$ cat config.mk
export PLATFORM = asap7
export DESIGN_NAME = mem_arbiter
export DESIGN_NICKNAME = d
export VERILOG_FILES = /design/src/rtl/mem_arbiter.sv
export SDC_FILE = /design/constraint.sdc
export NUM_CORES = 1
export LEC_CHECK = 0
export ABC_AREA = 1
export BUFFER_PORTS_ARGS = -buffer_cell BUFx2_ASAP7_75t_R
export CORE_UTILIZATION = 50
export CORNER = WC
export DETAILED_ROUTE_END_ITERATION = 8
export GPL_TIMING_DRIVEN = 0
export HOLD_SLACK_MARGIN = 12.0
export PLACE_DENSITY = 0.89
export SYNTH_ARGS = -nofsm -noshare
export SYNTH_HDL_FRONTEND = slang
export SYNTH_SLANG_ARGS = --single-unit
$ cat constraint.sdc
# times in ps, capacitances in fF
create_clock -name CLK -period 469 [get_ports CLK]
set_input_delay 93.8 -clock CLK [delete_from_list [all_inputs] [get_ports CLK]]
set_output_delay 93.8 -clock CLK [all_outputs]
set_load 5 [all_outputs]
$ cat src/rtl/mem_arbiter.sv
// Single-port RAM arbiter between instruction fetch and the MEM stage.
// One requester is granted at a time. The request is latched into the RAM
// drive registers, and the arbiter waits for ram_ready. It then returns a
// one-cycle ihit/dhit pulse with registered load data. A per-access watchdog
// abandons accesses that never complete and raises a sticky error flag.
module mem_arbiter #(
    parameter int MAX_WAIT = 64
) (
    input  logic        CLK,
    input  logic        RST,
    input  logic        iREN,
    input  logic [31:0] iaddr,
    output logic        ihit,
    output logic [31:0] iload,
    input  logic        dREN,
    input  logic        dWEN,
    input  logic [31:0] daddr,
    input  logic [31:0] dstore,
    output logic        dhit,
    output logic [31:0] dload,
    output logic        ramREN,
    output logic        ramWEN,
    output logic [31:0] ramaddr,
    output logic [31:0] ramstore,
    input  logic [31:0] ramload,
    input  logic        ram_ready,
    output logic        err
);

    localparam logic [1:0] IDLE  = 2'd0;
    localparam logic [1:0] DSERV = 2'd1;
    localparam logic [1:0] ISERV = 2'd2;
    localparam logic [1:0] RESP  = 2'd3;

    localparam int WAIT_W = (MAX_WAIT > 2) ? $clog2(MAX_WAIT) : 1;
    localparam logic [WAIT_W-1:0] WAIT_LAST = WAIT_W'(MAX_WAIT - 1);

    logic [1:0]        state_q, state_d;
    logic              ihit_q, ihit_d;
    logic              dhit_q, dhit_d;
    logic [31:0]       iload_q, iload_d;
    logic [31:0]       dload_q, dload_d;
    logic              ramren_q, ramren_d;
    logic              ramwen_q, ramwen_d;
    logic [31:0]       ramaddr_q, ramaddr_d;
    logic [31:0]       ramstore_q, ramstore_d;
    logic              err_q, err_d;
    logic [WAIT_W-1:0] wait_q, wait_d;
    logic              last_d_q, last_d_d;

    logic d_pend;
    logic grant_d;
    logic grant_i;

    // Arbitration. If both sides are pending, the side that was not served
    // last wins, so neither requester can starve the other.
    always_comb begin
        d_pend  = dREN | dWEN;
        grant_d = d_pend & (~iREN | ~last_d_q);
        grant_i = iREN & (~d_pend | last_d_q);
    end

    // Next-state and next-output logic. Every output is taken from a register.
    always_comb begin
        state_d    = state_q;
        ihit_d     = 1'b0;
        dhit_d     = 1'b0;
        iload_d    = iload_q;
        dload_d    = dload_q;
        ramren_d   = ramren_q;
        ramwen_d   = ramwen_q;
        ramaddr_d  = ramaddr_q;
        ramstore_d = ramstore_q;
        err_d      = err_q;
        wait_d     = wait_q;
        last_d_d   = last_d_q;

        case (state_q)
            IDLE: begin
                if (grant_d) begin
                    state_d    = DSERV;
                    ramaddr_d  = daddr;
                    ramstore_d = dstore;
                    ramwen_d   = dWEN;
                    ramren_d   = dREN & ~dWEN;   // a write wins over a read
                    wait_d     = '0;
                    last_d_d   = 1'b1;
                end else if (grant_i) begin
                    state_d    = ISERV;
                    ramaddr_d  = iaddr;
                    ramwen_d   = 1'b0;
                    ramren_d   = 1'b1;
                    wait_d     = '0;
                    last_d_d   = 1'b0;
                end
            end
            DSERV, ISERV: begin
                if (ram_ready) begin
                    ramren_d = 1'b0;
                    ramwen_d = 1'b0;
                    state_d  = RESP;
                    if (state_q == DSERV) begin
                        dhit_d  = 1'b1;
                        dload_d = ramload;
                    end else begin
                        ihit_d  = 1'b1;
                        iload_d = ramload;
                    end
                end else if (wait_q == WAIT_LAST) begin
                    // The RAM never answered: abandon the access without a hit.
                    ramren_d = 1'b0;
                    ramwen_d = 1'b0;
                    err_d    = 1'b1;
                    state_d  = IDLE;
                end else begin
                    wait_d = wait_q + 1'b1;
                end
            end
            RESP: begin
                // Requests are not sampled during the hit cycle.
                state_d = IDLE;
            end
            default: begin
                state_d = IDLE;
            end
        endcase
    end

    // State registers with synchronous reset.
    always_ff @(posedge CLK) begin
        if (RST) begin
            state_q    <= IDLE;
            ihit_q     <= 1'b0;
            dhit_q     <= 1'b0;
            iload_q    <= '0;
            dload_q    <= '0;
            ramren_q   <= 1'b0;
            ramwen_q   <= 1'b0;
            ramaddr_q  <= '0;
            ramstore_q <= '0;
            err_q      <= 1'b0;
            wait_q     <= '0;
            last_d_q   <= 1'b0;
        end else begin
            state_q    <= state_d;
            ihit_q     <= ihit_d;
            dhit_q     <= dhit_d;
            iload_q    <= iload_d;
            dload_q    <= dload_d;
            ramren_q   <= ramren_d;
            ramwen_q   <= ramwen_d;
            ramaddr_q  <= ramaddr_d;
            ramstore_q <= ramstore_d;
            err_q      <= err_d;
            wait_q     <= wait_d;
            last_d_q   <= last_d_d;
        end
    end

    assign ihit     = ihit_q;
    assign dhit     = dhit_q;
    assign iload    = iload_q;
    assign dload    = dload_q;
    assign ramREN   = ramren_q;
    assign ramWEN   = ramwen_q;
    assign ramaddr  = ramaddr_q;
    assign ramstore = ramstore_q;
    assign err      = err_q;

endmodule
$ cat asap7_excerpts/config.mk
# From asap7/config.mk (excerpt)
# The design's config.mk overrides what is set with ?=.
export DONT_USE_CELLS          = *x1p*_ASAP7* *xp*_ASAP7*
export DONT_USE_CELLS          += SDF* ICG*
export PLACE_DENSITY ?= 0.60
export MIN_ROUTING_LAYER       ?= M2
export MIN_CLK_ROUTING_LAYER   ?= M4
export MAX_ROUTING_LAYER       ?= M7
$ cat asap7_excerpts/tech.lef
# From asap7/lef/asap7_tech_1x_201209.lef (excerpt)
LAYER M2
  TYPE ROUTING ;
  DIRECTION HORIZONTAL ;
  WIDTH 0.018 ;
  PITCH 0.045 0.036 ;
END M2
LAYER M3
  TYPE ROUTING ;
  DIRECTION VERTICAL ;
  PITCH 0.036 ;
  WIDTH 0.018 ;
END M3
LAYER M4
  TYPE ROUTING ;
  DIRECTION HORIZONTAL ;
  PITCH 0.048 ;
  WIDTH 0.024 ;
END M4
LAYER M5
  TYPE ROUTING ;
  DIRECTION VERTICAL ;
  PITCH 0.048 ;
  WIDTH 0.024 ;
END M5
LAYER M6
  TYPE ROUTING ;
  DIRECTION HORIZONTAL ;
  PITCH 0.064 ;
  WIDTH 0.032 ;
END M6
LAYER M7
  TYPE ROUTING ;
  DIRECTION VERTICAL ;
  PITCH 0.064 ;
  WIDTH 0.032 ;
  TYPE ROUTING ;
  DIRECTION VERTICAL ;
END M7
# From asap7/lef/asap7sc7p5t_28_R_1x_220121a.lef (excerpt)
SITE asap7sc7p5t
  CLASS CORE ;
  SIZE 0.054 BY 0.270 ;
END asap7sc7p5t
$ cat asap7_excerpts/setRC.tcl
# From asap7/setRC.tcl (excerpt)
# kohm/um and fF/um, for estimates until the routed wires are extracted.
set_layer_rc -layer M2 -resistance 4.62311E-02 -capacitance 1.84542E-01
set_layer_rc -layer M3 -resistance 3.63251E-02 -capacitance 1.53955E-01
set_layer_rc -layer M4 -resistance 2.03083E-02 -capacitance 1.89434E-01
set_layer_rc -layer M5 -resistance 1.93005E-02 -capacitance 1.71593E-01
set_layer_rc -layer M6 -resistance 1.18619E-02 -capacitance 1.76146E-01
set_layer_rc -layer M7 -resistance 1.25311E-02 -capacitance 1.47030E-01
set_wire_rc -signal -resistance 3.23151E-02 -capacitance 1.73323E-01
set_wire_rc -clock -resistance 5.13971E-02 -capacitance 1.44549E-01
$ cat asap7_excerpts/cells.lib
/* Parts of the Liberty data used for synthesis and timing (excerpt, values as in the source).
   Cells: for some kinds of gate, the type with the most instances after synthesis of the first run.
   It also covers part of the worst setup path after synthesis of the first run. Some of that path's
   arcs have their delay table, in full. Where several tables fit an arc's edges, the slowest sets
   its delay; tables that set no delay on this path are left out. Units and nominal conditions, the
   same in each file, are given once. Other cells, attributes and tables are omitted. */
/* asap7/lib/NLDM/asap7sc7p5t_AO_RVT_SS_nldm_211120.lib.gz */
library (asap7sc7p5t_AO_RVT_SS_nldm_211120) {
  delay_model : table_lookup;
  capacitive_load_unit (1,ff);
  leakage_power_unit : "1pW";
  time_unit : "1ps";
  voltage_unit : "1V";
  nom_temperature : 100;
  nom_voltage : 0.63;
  operating_conditions (PVT_0P63V_100C) {
    process : 1;
    temperature : 100;
    voltage : 0.63;
  }
  cell (AOI21x1_ASAP7_75t_R) {
    area : 0.11664;
    leakage_power () {
      value : 1808.77;
    }
    pin (Y) {
      direction : output;
      function : "(!A1 * !B) + (!A2 * !B)";
    }
    pin (A1) {
      direction : input;
      capacitance : 1.02945;
    }
    pin (A2) {
      direction : input;
      capacitance : 0.885352;
    }
    pin (B) {
      direction : input;
      capacitance : 1.06635;
    }
  }
}
/* asap7/lib/NLDM/asap7sc7p5t_INVBUF_RVT_SS_nldm_220122.lib.gz */
library (asap7sc7p5t_INVBUF_RVT_SS_nldm_211120) {
  cell (BUFx2_ASAP7_75t_R) {
    area : 0.0729;
    leakage_power () {
      value : 1885.9;
    }
    pin (Y) {
      direction : output;
      function : "A";
    }
    pin (A) {
      direction : input;
      capacitance : 0.5065;
    }
  }
  cell (INVx1_ASAP7_75t_R) {
    area : 0.04374;
    leakage_power () {
      value : 707.158;
    }
    pin (Y) {
      direction : output;
      function : "!A";
    }
    pin (A) {
      direction : input;
      capacitance : 0.578766;
    }
  }
}
/* asap7/lib/NLDM/asap7sc7p5t_OA_RVT_SS_nldm_211120.lib.gz */
library (asap7sc7p5t_OA_RVT_SS_nldm_211120) {
  lu_table_template (delay_template_7x7_x1) {
    variable_1 : input_net_transition;
    variable_2 : total_output_net_capacitance;
  }
  cell (OA21x2_ASAP7_75t_R) {
    area : 0.10206;
    leakage_power () {
      value : 2495.68;
    }
    pin (Y) {
      direction : output;
      function : "(A1 * B) + (A2 * B)";
      timing () {
        related_pin : "B";
        timing_sense : positive_unate;
        timing_type : combinational;
        when : "(A1 * !A2)";
        cell_rise (delay_template_7x7_x1) {
          index_1 ("5, 10, 20, 40, 80, 160, 320");
          index_2 ("1.44, 2.88, 5.76, 11.52, 23.04, 46.08, 92.16");
          values ( \
            "31.3748, 37.1879, 47.3201, 66.2706, 103.404, 177.302, 324.842", \
            "32.7354, 38.5181, 48.6489, 67.6206, 104.745, 178.646, 326.18", \
            "35.238, 41.0318, 51.1656, 70.1338, 107.277, 181.18, 328.713", \
            "40.1875, 45.9779, 56.11, 75.0625, 112.223, 186.125, 333.661", \
            "48.4416, 54.4008, 64.7197, 83.7389, 120.904, 194.813, 342.381", \
            "60.4605, 66.692, 77.1917, 96.3661, 133.995, 207.638, 355.171", \
            "77.876, 84.6309, 95.6108, 115.022, 152.373, 226.569, 374.313" \
          );
        }
      }
    }
    pin (A1) {
      direction : input;
      capacitance : 0.513005;
    }
    pin (A2) {
      direction : input;
      capacitance : 0.542924;
    }
    pin (B) {
      direction : input;
      capacitance : 0.531608;
    }
  }
}
/* asap7/lib/NLDM/asap7sc7p5t_SEQ_RVT_SS_nldm_220123.lib */
library (asap7sc7p5t_SEQ_RVT_SS_nldm_220123) {
  lu_table_template (delay_template_7x7) {
    variable_1 : input_net_transition;
    variable_2 : total_output_net_capacitance;
  }
  cell (DFFHQNx1_ASAP7_75t_R) {
    area : 0.2916;
    leakage_power () {
      value : 3148.24;
    }
    pin (QN) {
      direction : output;
      function : "IQN";
      timing () {
        related_pin : "CLK";
        timing_sense : non_unate;
        timing_type : rising_edge;
        cell_fall (delay_template_7x7) {
          index_1 ("5, 10, 20, 40, 80, 160, 320");
          index_2 ("0.72, 1.44, 2.88, 5.76, 11.52, 23.04, 46.08");
          values ( \
            "68.9433, 77.2515, 90.3294, 109.369, 140.568, 197.644, 309.42", \
            "70.7562, 79.0601, 92.1511, 111.196, 142.39, 199.458, 311.233", \
            "74.375, 82.6789, 95.7604, 114.813, 145.952, 203.077, 314.854", \
            "81.2066, 89.5065, 102.591, 121.647, 152.842, 209.916, 321.694", \
            "91.8459, 100.137, 113.216, 132.27, 163.476, 220.554, 332.333", \
            "106.723, 115.02, 128.135, 147.19, 178.431, 235.508, 347.295", \
            "127.73, 135.986, 149.019, 168.13, 199.333, 256.593, 368.331" \
          );
        }
      }
    }
    pin (CLK) {
      direction : input;
      capacitance : 0.446638;
    }
    pin (D) {
      direction : input;
      capacitance : 0.524726;
    }
    ff (IQN,IQNN) {
      clocked_on : "CLK";
      next_state : "!D";
    }
  }
}
### Word-level counts from Yosys, hierarchy flattened

Cells that the tools add are included.

* $add $sub $neg: 1
* eq/ne operators: 8
* multiplexer cells: 23
* bitwise logic cells: 13
* reductions and logical operators: 13

Operators by type and width (number)
* 32-bit 2-to-1 mux: 2
* 6-bit 2-to-1 mux: 4
* 6-bit case mux with 2 select lines: 1
* 3-bit AND reduction: 4
* 1-bit 2-to-1 mux: 9
* 2-bit 2-to-1 mux: 4
* 1-bit inverter: 7
* 6-bit by 1-bit adder with 6-bit output (second input constant): 1
* 6-bit == test (second input constant): 1
* 3-bit inequality test (second input constant): 2
* 2-bit case mux with 3 select lines: 1
* 2-bit AND reduction: 3
* 2-bit == test (second input constant): 2
* 2-bit inequality test (second input constant): 2
* 1-bit case mux with 2 select lines: 2
* 4-bit AND reduction: 1
* 2-bit nonzero test: 2
* 1-bit bitwise AND: 3
* 1-bit bitwise OR: 3
* 3-bit OR reduction: 1
* 2-bit by 1-bit == test with 1-bit output (second input constant): 1
* 2-bit zero test: 1
* 2-bit OR reduction: 1

* register bits: 142
* bits of input ports: 134
* output and inout bits: 133
* logic and storage cells: 70

### Depth between registers and ports, before layout

Gate-level depths: netlist of the first run.

* depth after elaboration: 7
* gate-level depth with buffers: 9
* gate-level depth less buffers: 7

### Least setup slack after synthesis of the first run

No wires, ideal clock.

* path type: register to register
* start point: register state_q[1]
* end point: register ramstore_q[19], in the netlist ramstore[19]
* library setup time: 28.8 ps
* arrival: 350.5 ps
* required time: 440.2 ps
* setup slack: 89.7 ps
* stages on the path, launching flop included: 9
* path buffers: 3
* period minus slack after synthesis: 379.3 ps
* path through: DFFHQNx1 -> NAND2x2 -> AOI21x1 -> BUFx6f -> AND2x4 -> BUFx12f -> BUFx6f -> AOI21x1 -> OA21x2

* word-level cells in the longest chain between the ends: 2

RTL lines
* from (decl): RTL line 38 `logic [1:0] state_q, state_d;`
* from (signal assigned): RTL line 145 `state_q <= state_d;`
* 2-bit zero test: RTL line 78 `case (state_q)`
* 2-bit AND reduction (no source line)
* to (signal assigned): RTL line 153 `ramstore_q <= ramstore_d;`
* to (decl): RTL line 46 `logic [31:0] ramstore_q, ramstore_d;`

Every way passes these cells.
A chain may end at the register's enable or synchronous reset.

### Worst setup path in the final report of the first run

* start point: register state_q[1]
* end point: register iload_q[26], in the netlist iload[26]

* word-level cells in the longest chain between the ends: 3
* elaborated cells between the ends (all ways): 5
* classes of those cells: 2 x eq/ne; 1 x bitwise; 2 x reduce/logical

RTL lines
* 2-bit by 1-bit == test with 1-bit output or 2-bit == test (tied branches): RTL line 78, 102
* 2-bit OR reduction or 1-bit inverter (tied branches)
* 3-bit AND reduction (no source line) (*)
* to (signal assigned): RTL line 148 `iload_q <= iload_d;`
* to (decl): RTL line 41 `logic [31:0] iload_q, iload_d;`

Mark *: on every way between the ends. The rest lies on a longest branch, timed or not.

### Cells and area after synthesis of the first run, for the excerpt's cell types

Instances and area
* OA21x2: number 195, area of all instances 19.902 um^2
* INVx1: number 185, area of all instances 8.092 um^2
* DFFHQNx1: number 142, area of all instances 41.407 um^2
* AOI21x1: number 110, area of all instances 12.830 um^2
* BUFx2: number 40, area of all instances 2.916 um^2
* other types (20): number 105, area of all instances 11.037 um^2
* all cells: number 777, area of all instances 96.184 um^2

### Worst setup path after synthesis of the first run, arc by arc

No wires, ideal clock.

* path type: register to register
* clock arrival at the launching flip-flop: 0.0 ps

Arc by arc
* DFFHQNx1: arc CLK -> QN, edge in and out rise -> fall, input slew 0.0 ps, fanout 5, output load 4.95 fF, arc delay 102.2 ps
* NAND2x2: arc A -> Y, edge in and out fall -> rise, input slew 74.1 ps, fanout 3, output load 3.01 fF, arc delay 42.6 ps
* AOI21x1: arc B -> Y, edge in and out rise -> fall, input slew 47.3 ps, fanout 1, output load 1.12 fF, arc delay 22.9 ps
* BUFx6f: arc A -> Y, edge in and out fall -> fall, input slew 24.0 ps, fanout 10, output load 8.34 fF, arc delay 36.1 ps
* AND2x4: arc B -> Y, edge in and out fall -> fall, input slew 21.4 ps, fanout 2, output load 2.68 fF, arc delay 32.6 ps
* BUFx12f: arc A -> Y, edge in and out fall -> fall, input slew 16.4 ps, fanout 10, output load 8.41 fF, arc delay 29.4 ps
* BUFx6f: arc A -> Y, edge in and out fall -> fall, input slew 15.2 ps, fanout 10, output load 8.83 fF, arc delay 33.5 ps
* AOI21x1: arc A2 -> Y, edge in and out fall -> rise, input slew 22.0 ps, fanout 1, output load 0.53 fF, arc delay 18.0 ps
* OA21x2: arc B -> Y, edge in and out rise -> rise, input slew 27.3 ps, fanout 1, output load 0.52 fF, arc delay 33.4 ps

* arrival: 350.5 ps
* required time: 440.2 ps
* setup slack: 89.7 ps

==> results.md, run 1 <==
- Outcome: completed
- CP Capture Type: flop
- Post-Syn Area: 96.2 sq um
- Area leader, netlist: DFFHQNx1
- Die Y: between 15 and 20 um
- Worst-path clk slew: about 25 ps
- Latest clock arrival within the worst-skew pair: around 120 ps
- Total wire length: between 2 and 2.5 mm
- Skew final: approximately 7.2 ps
- Total CTS buffers: 17
- Cell Count, Final, Fillers Out: between 1,000 and 1,500
- Worst Path Max Fanout: 10
- Hold EP: ramaddr[4]
- Final critical-path required period: about 420 ps
- Die Width: between 15 and 20 um
- Peak VDD IR: roughly 3.9 mV
- CTS Sinks: roughly 140
- CP most frequent cell: INVx1
- Grt ovf: 0
- Global-route wire length before repair: 3.70 mm
- RD Place Congestion: 0.573
- Setup-failing EPs final: 0
- Worst Tran Pin Value: around 120 ps
- Highest Clock Rate: about 2.4 GHz
- Crit path launch type: flop
- Ys async rst share: 0
- CP max-delay cell: DFFHQNx1
- Top-level port count: roughly 270
- Launch point of the worst reg-to-reg path: state_q[1]
- ANT cells: 0
- Synth top area share: 0.430
- # resized after CTS: 0
- Delay-heaviest family, CP: buffers and inverters
- DPL Wire Length: between 1.5 and 2 mm
- Vias in the first global route: approximately 7,900
- Worst min path class: input pin to flop
- Unrepaired setup endpoints after global routing: false
- Fin. Hold Viols: 0
- Mapped Nets: 911
- Post-Synthesis Cells: 777
- Largest net degree at the start of global routing: 17
- Critical Path RT: 570 ps
- Core ar.: roughly 190 sq um
- Utilization after layout: 0.684
- Drt pass-1 iters: 3
- Crit path kind: flop to flop
- Top cells by count, synth: 195 x OA21x2, 185 x INVx1, 142 x DFFHQNx1
- Top-count cell post-synth: OA21x2
- CTS Buffer Depth: 2
- GRT Overall Usage: 0.115
- Synth warn: 1
- Library cells used by synthesis: 25
- Routed vias: 7,808
- Initial drt markers: 96
- CTS root buf: BUFx4
- Worst Hold Launch: iaddr[4]
- Number of H-tree levels: 4
- # rows: 51
- Worst EP arrival: 518 ps
- # fillers: just over 900
- Critical Path Max Stage Delay: roughly 120 ps
- Max-Cap Viols: 0
- Final instance area: roughly 130 sq um
- Seq/Total Area, Yosys: 0.430
- Routed wire per std cell: 1.89 um
- CTS tree: done
- CP cell instances: INVx1, NAND2x1, NOR2x1, INVx1, BUFx2, OA21x2
- Number of synthesized register bits: between 100 and 150
- Worst Hold Depth: 4
- Layout cell share with drive strength beyond 1: 0.548
- Placed cell area: roughly 120 sq um
- DRC Markers: 0
- Reg2reg setup slack: 51 ps
- IO Port Bufs: 266
- Worst r2r path cells: 6
- Slew HR: 0.625
- Post-DRT Antenna Nets: 0
- Layout area overhead: 35.3%
- RR Endpoint: iload[26]
- Number of vias per cell: approximately 6.3
- Worst path buffer plus inverter count: 3
- Initial Util: 0.505
- Power per cell area: between 8000 and 9000 mW/mm^2
- Pins over their slew limit: 0
- Die area: ~250 sq um
- Ys flop type: DFFHQNx1
- Final setup TNS: 0 ps
- Leak: between 1500 and 2000 nW
- Final worst slack: 51.5 ps
- Post-placement cell count: 1,145
- Area contributors post-synth: DFFHQNx1 43%, OA21x2 21%, AOI21x1 13%
- Final worst path period share: 0.890
- Layout net count: around 1,300
- Avg Inst Size Synth: 0.124 sq um
- DP Worst Slack: roughly 31 ps
## power by group
group | switching, mW | leakage, nW | internal [mW] | total, mW
combinational | 0.268 | 1220 | 0.177 | 0.447
clock | 0.129 | 120 | 0.179 | 0.308
sequential | 0.0215 | 385 | 0.380 | 0.402
total | 0.419 | 1730 | 0.735 | 1.16
## layout by cell type, fill, tap and decap left out, types with 2 or more instances in the layout
cell / netlist / routed
CKINVDCx5p33: 0 / 3
BUFx3: 5 / 5
OAI21x1: 7 / 7
NAND2x1: 15 / 15
AND3x1: 2 / 2
INVx1: 185 / 185
BUFx4: 1 / 2
AOI21x1: 110 / 110
XNOR2x2: 2 / 2
BUFx6f: 4 / 4
NAND3x1: 4 / 4
INVx6: 0 / 4
NOR2x2: 5 / 5
AND2x2: 4 / 4
AO21x1: 36 / 36
OA21x2: 195 / 195
DFFHQNx1: 142 / 142
BUFx10: 0 / 18
NOR2x1: 12 / 12
BUFx2: 40 / 370
BUFx24: 0 / 2
## how the worst max path moves through the flow
stage                   end        from  slack, ps  cells after the start
3_5_place_dp   ramstore[23]        dWEN         31                      8
2_1_floorplan  ramstore[19]  state_q[1]         90                      8
4_1_cts            iload[3]  state_q[1]         54                      6
6_report          iload[26]  state_q[1]         51                      6
3_3_place_gp   ramstore[10]        dWEN         34                      8
5_1_grt            iload[9]  state_q[1]         33                      6
## worst reg2reg max path: cells and delay by family, from the launching register on
family | cells | stage delay, ps
buf+inv | 3 | 155
flops | 1 | 116
simple gates | 2 | 80
compound gates | 1 | 46
## logic make-up (layout without fill, tap and decap cells)
kind of cell / count (synthesis) / in the layout / share of synthesized area
buf+inv: 237 / 599 / 0.129
simple gates: 45 / 45 / 0.0503
xor+xnor: 3 / 3 / 0.00500
compound gates: 350 / 350 / 0.385
flops: 142 / 142 / 0.430
## per-layer routing
layer / share of wire / wire (um) / GRT usage
M2: 0.33 / 775 / 0.235
M3: 0.47 / 1100 / 0.235
M4: 0.12 / 292 / 0.0471
M5: 0.073 / 172 / 0.0456
M6: 0 / 0 / 0
M7: 0 / 0 / 0
## stage by stage
stage          power, mW  hold WS, ps
4_1_cts             1.16         18.0
3_5_place_dp       0.850         95.0
2_1_floorplan      0.744         94.5
3_3_place_gp       0.845         94.8
5_1_grt             1.19         13.3
6_report            1.16         20.8
## layout make-up
cell class	count	area, sq um	area share
sequential	142	41.4	0.318
multi-input combinational	398	42.3	0.325
clock buffer	21	4.65	0.0357
tap	102	2.97	0.0229
clock inverter	11	2.27	0.0175
buffer	51	4.30	0.0330
timing repair buffer	330	24.1	0.185
inverter	186	8.15	0.0626
## what timing repair did
item                                   in CTS  in global routing
endpoints found under the hold margin      96                  0
hold buffers                               64                  0
setup buffers                               0                  0
## sequential cells by signal (all words and copies together), names as in the netlist
signal and flops:
ramREN 1, ramaddr 32, dload 32, state_q 2, ramstore 32, err 1, wait_q 6, ramWEN 1
last_d_q 1, iload 32, dhit 1, ihit 1
Note: power is estimated with default switching activity, not from simulation.
==> run 2, diff against run 1 <==
MAX_ROUTING_LAYER = M5   (was unset)
==> run 2 against run 1 <==
Net effect:
- count of clock-buffer cells in the layout stayed put
- highest routed layer unchanged
- setup slack gained 0.57 ps
- cell count is the same
- global-route usage increased by 3.5 points
- hold slack hardly changed
- via count down 0.28%
- power barely moved
- sequential share of layout area unchanged
- register-to-register slack about the same
==> results.md, run 2 (synthesis results as in run 1) <==
- Tot Pwr: 1.16 mW
- Peak VDD IR: between 3 and 4 mV
- Highest Clock Rate: 2.40 GHz
- CP Capture Type: flop
- Power per cell area: 8880 mW/mm^2
- Worst min path class: input pin to flop
- IO Port Bufs: roughly 270
- ANT cells: 0
- Number of vias per cell: 6.27
- CTS Sinks: 142
- Critical Path RT: about 570 ps
- Vias in the first global route: around 7,900
- Layout cell share with drive strength beyond 1: 0.548
- Global-route wire length before repair: 3.71 mm
- Outcome: completed
- Largest net degree at the start of global routing: 17
- Latest clock arrival within the worst-skew pair: between 100 and 150 ps
- CTS root buf: BUFx4
- Top-level port count: between 200 and 300
- Pins over their slew limit: 0
- Layout net count: approximately 1,300
- Number of H-tree levels: 4
- Final setup TNS: 0 ps
- CP max-delay cell: DFFHQNx1
- Placed cell area: between 100 and 150 sq um
- GRT Overall Usage: 0.150
- Drt pass-1 iters: 3
- Unrepaired setup endpoints after global routing: false
- Post-DRT Antenna Nets: 0
- Fin. Hold Viols: 0
- Total CTS buffers: 17
- Total wire length: ~2.3 mm
- Worst Path Max Fanout: 10
- # resized after CTS: 0
- Commonest non-fill, non-tap cells in the layout: 370 x BUFx2, 195 x OA21x2, 185 x INVx1
- Crit path launch type: flop
- Post-CTS setup buffers: 0
- Setup-failing EPs final: 0
- Max-Cap Viols: 0
- Final worst slack: 52.0 ps
- # rows: 51
- Critical Path Max Stage Delay: about 120 ps
- Routed wire per std cell: roughly 1.9 um
- Final instance area: 130 sq um
- Crit path kind: flop to flop
- CTS tree: done
- Cell Count, Final, Fillers Out: approximately 1,200
- DRC Markers: 0
- # fillers: 929
- Die Y: 15.9 um
- CP cell instances: INVx1, NAND2x1, NOR2x1, INVx1, BUFx2, OA21x2
- Die area: between 200 and 300 sq um
- Skew final: 8.02 ps
- Initial Util: 0.505
- Worst EP arrival: roughly 520 ps
- Routed vias: roughly 8,000
- Most common cell after layout, fill and taps aside: BUFx2
- Initial drt markers: slightly below 100
- Core ar.: 190 sq um
- Final worst path period share: 0.889
- Worst Tran Pin Value: between 100 and 150 ps
- RD Place Congestion: a little over 0.6
- CTS Buffer Depth: 2
- Post-placement cell count: approximately 1,100
- Die Width: between 15 and 20 um
- CP most frequent cell: INVx1
- Worst-path clk slew: between 20 and 25 ps
- Layout area overhead: 35.3%
- Grt ovf: 0
- DPL Wire Length: approximately 1.8 mm
- Leak: around 1700 nW
- Slew HR: 0.628
- Final critical-path required period: roughly 420 ps
- DP Worst Slack: slightly above 30 ps
-- run 2: power breakdown --
group          internal (mW)  switching [mW]  total (mW)
combinational          0.177           0.268       0.446
clock                  0.179           0.128       0.307
sequential             0.380          0.0215       0.402
-- run 2: path summary, 6_finish.rpt --
| kind | from | endpoint | slack, ps | cells past startpoint |
|---|---|---|---|---|
| hold / removal | iaddr[26] | ramaddr[26] | 21 | 4 |
| hold reg to reg | ramWEN | ramWEN | 95 | 3 |
| setup / recovery | state_q[1] | iload[29] | 52 | 6 |
| setup reg to reg | state_q[1] | iload[29] | 52 | 6 |
-- run 2: cell type report --
cell class | count | area, sq um | area share
Inverter | 186 | 8.15 | 0.0626
Timing Repair Buffer | 330 | 24.1 | 0.185
Sequential cell | 142 | 41.4 | 0.318
Clock buffer | 21 | 4.65 | 0.0357
Clock inverter | 11 | 2.27 | 0.0175
Buffer | 51 | 4.30 | 0.0330
Multi-Input combinational cell | 398 | 42.3 | 0.325
Tap cell | 102 | 2.97 | 0.0229
-- run 2: routing by layer --
| layer | global-route usage | wire length (um) |
|---|---|---|
| M2 | 0.239 | 785 |
| M3 | 0.233 | 1100 |
| M4 | 0.0399 | 274 |
| M5 | 0.0517 | 180 |
| M6 | - | 0 |
| M7 | - | 0 |
-- run 2: stage by stage --
stage | util | hold WS, ps
floorplan | - | 94.5
global placement | 0.623 | 94.9
detailed placement | 0.623 | 95.0
CTS | 0.684 | 17.9
global route | 0.684 | 13.1
finish | 0.684 | 20.8
-- run 2: worst max-delay path: cells and delay by family, from the launching register on --
family | cells | cell delay [ps]
flip-flops | 1 | 116
AND/OR/NAND/NOR | 2 | 80
AO/OA/AOI/OAI | 1 | 43
buffers and inverters | 3 | 152
-- run 2: what timing repair did --
action                                  in CTS  in global routing
endpoints found under the setup margin       0                  0
endpoints found under the hold margin       96                  0
hold buffers                                64                  0
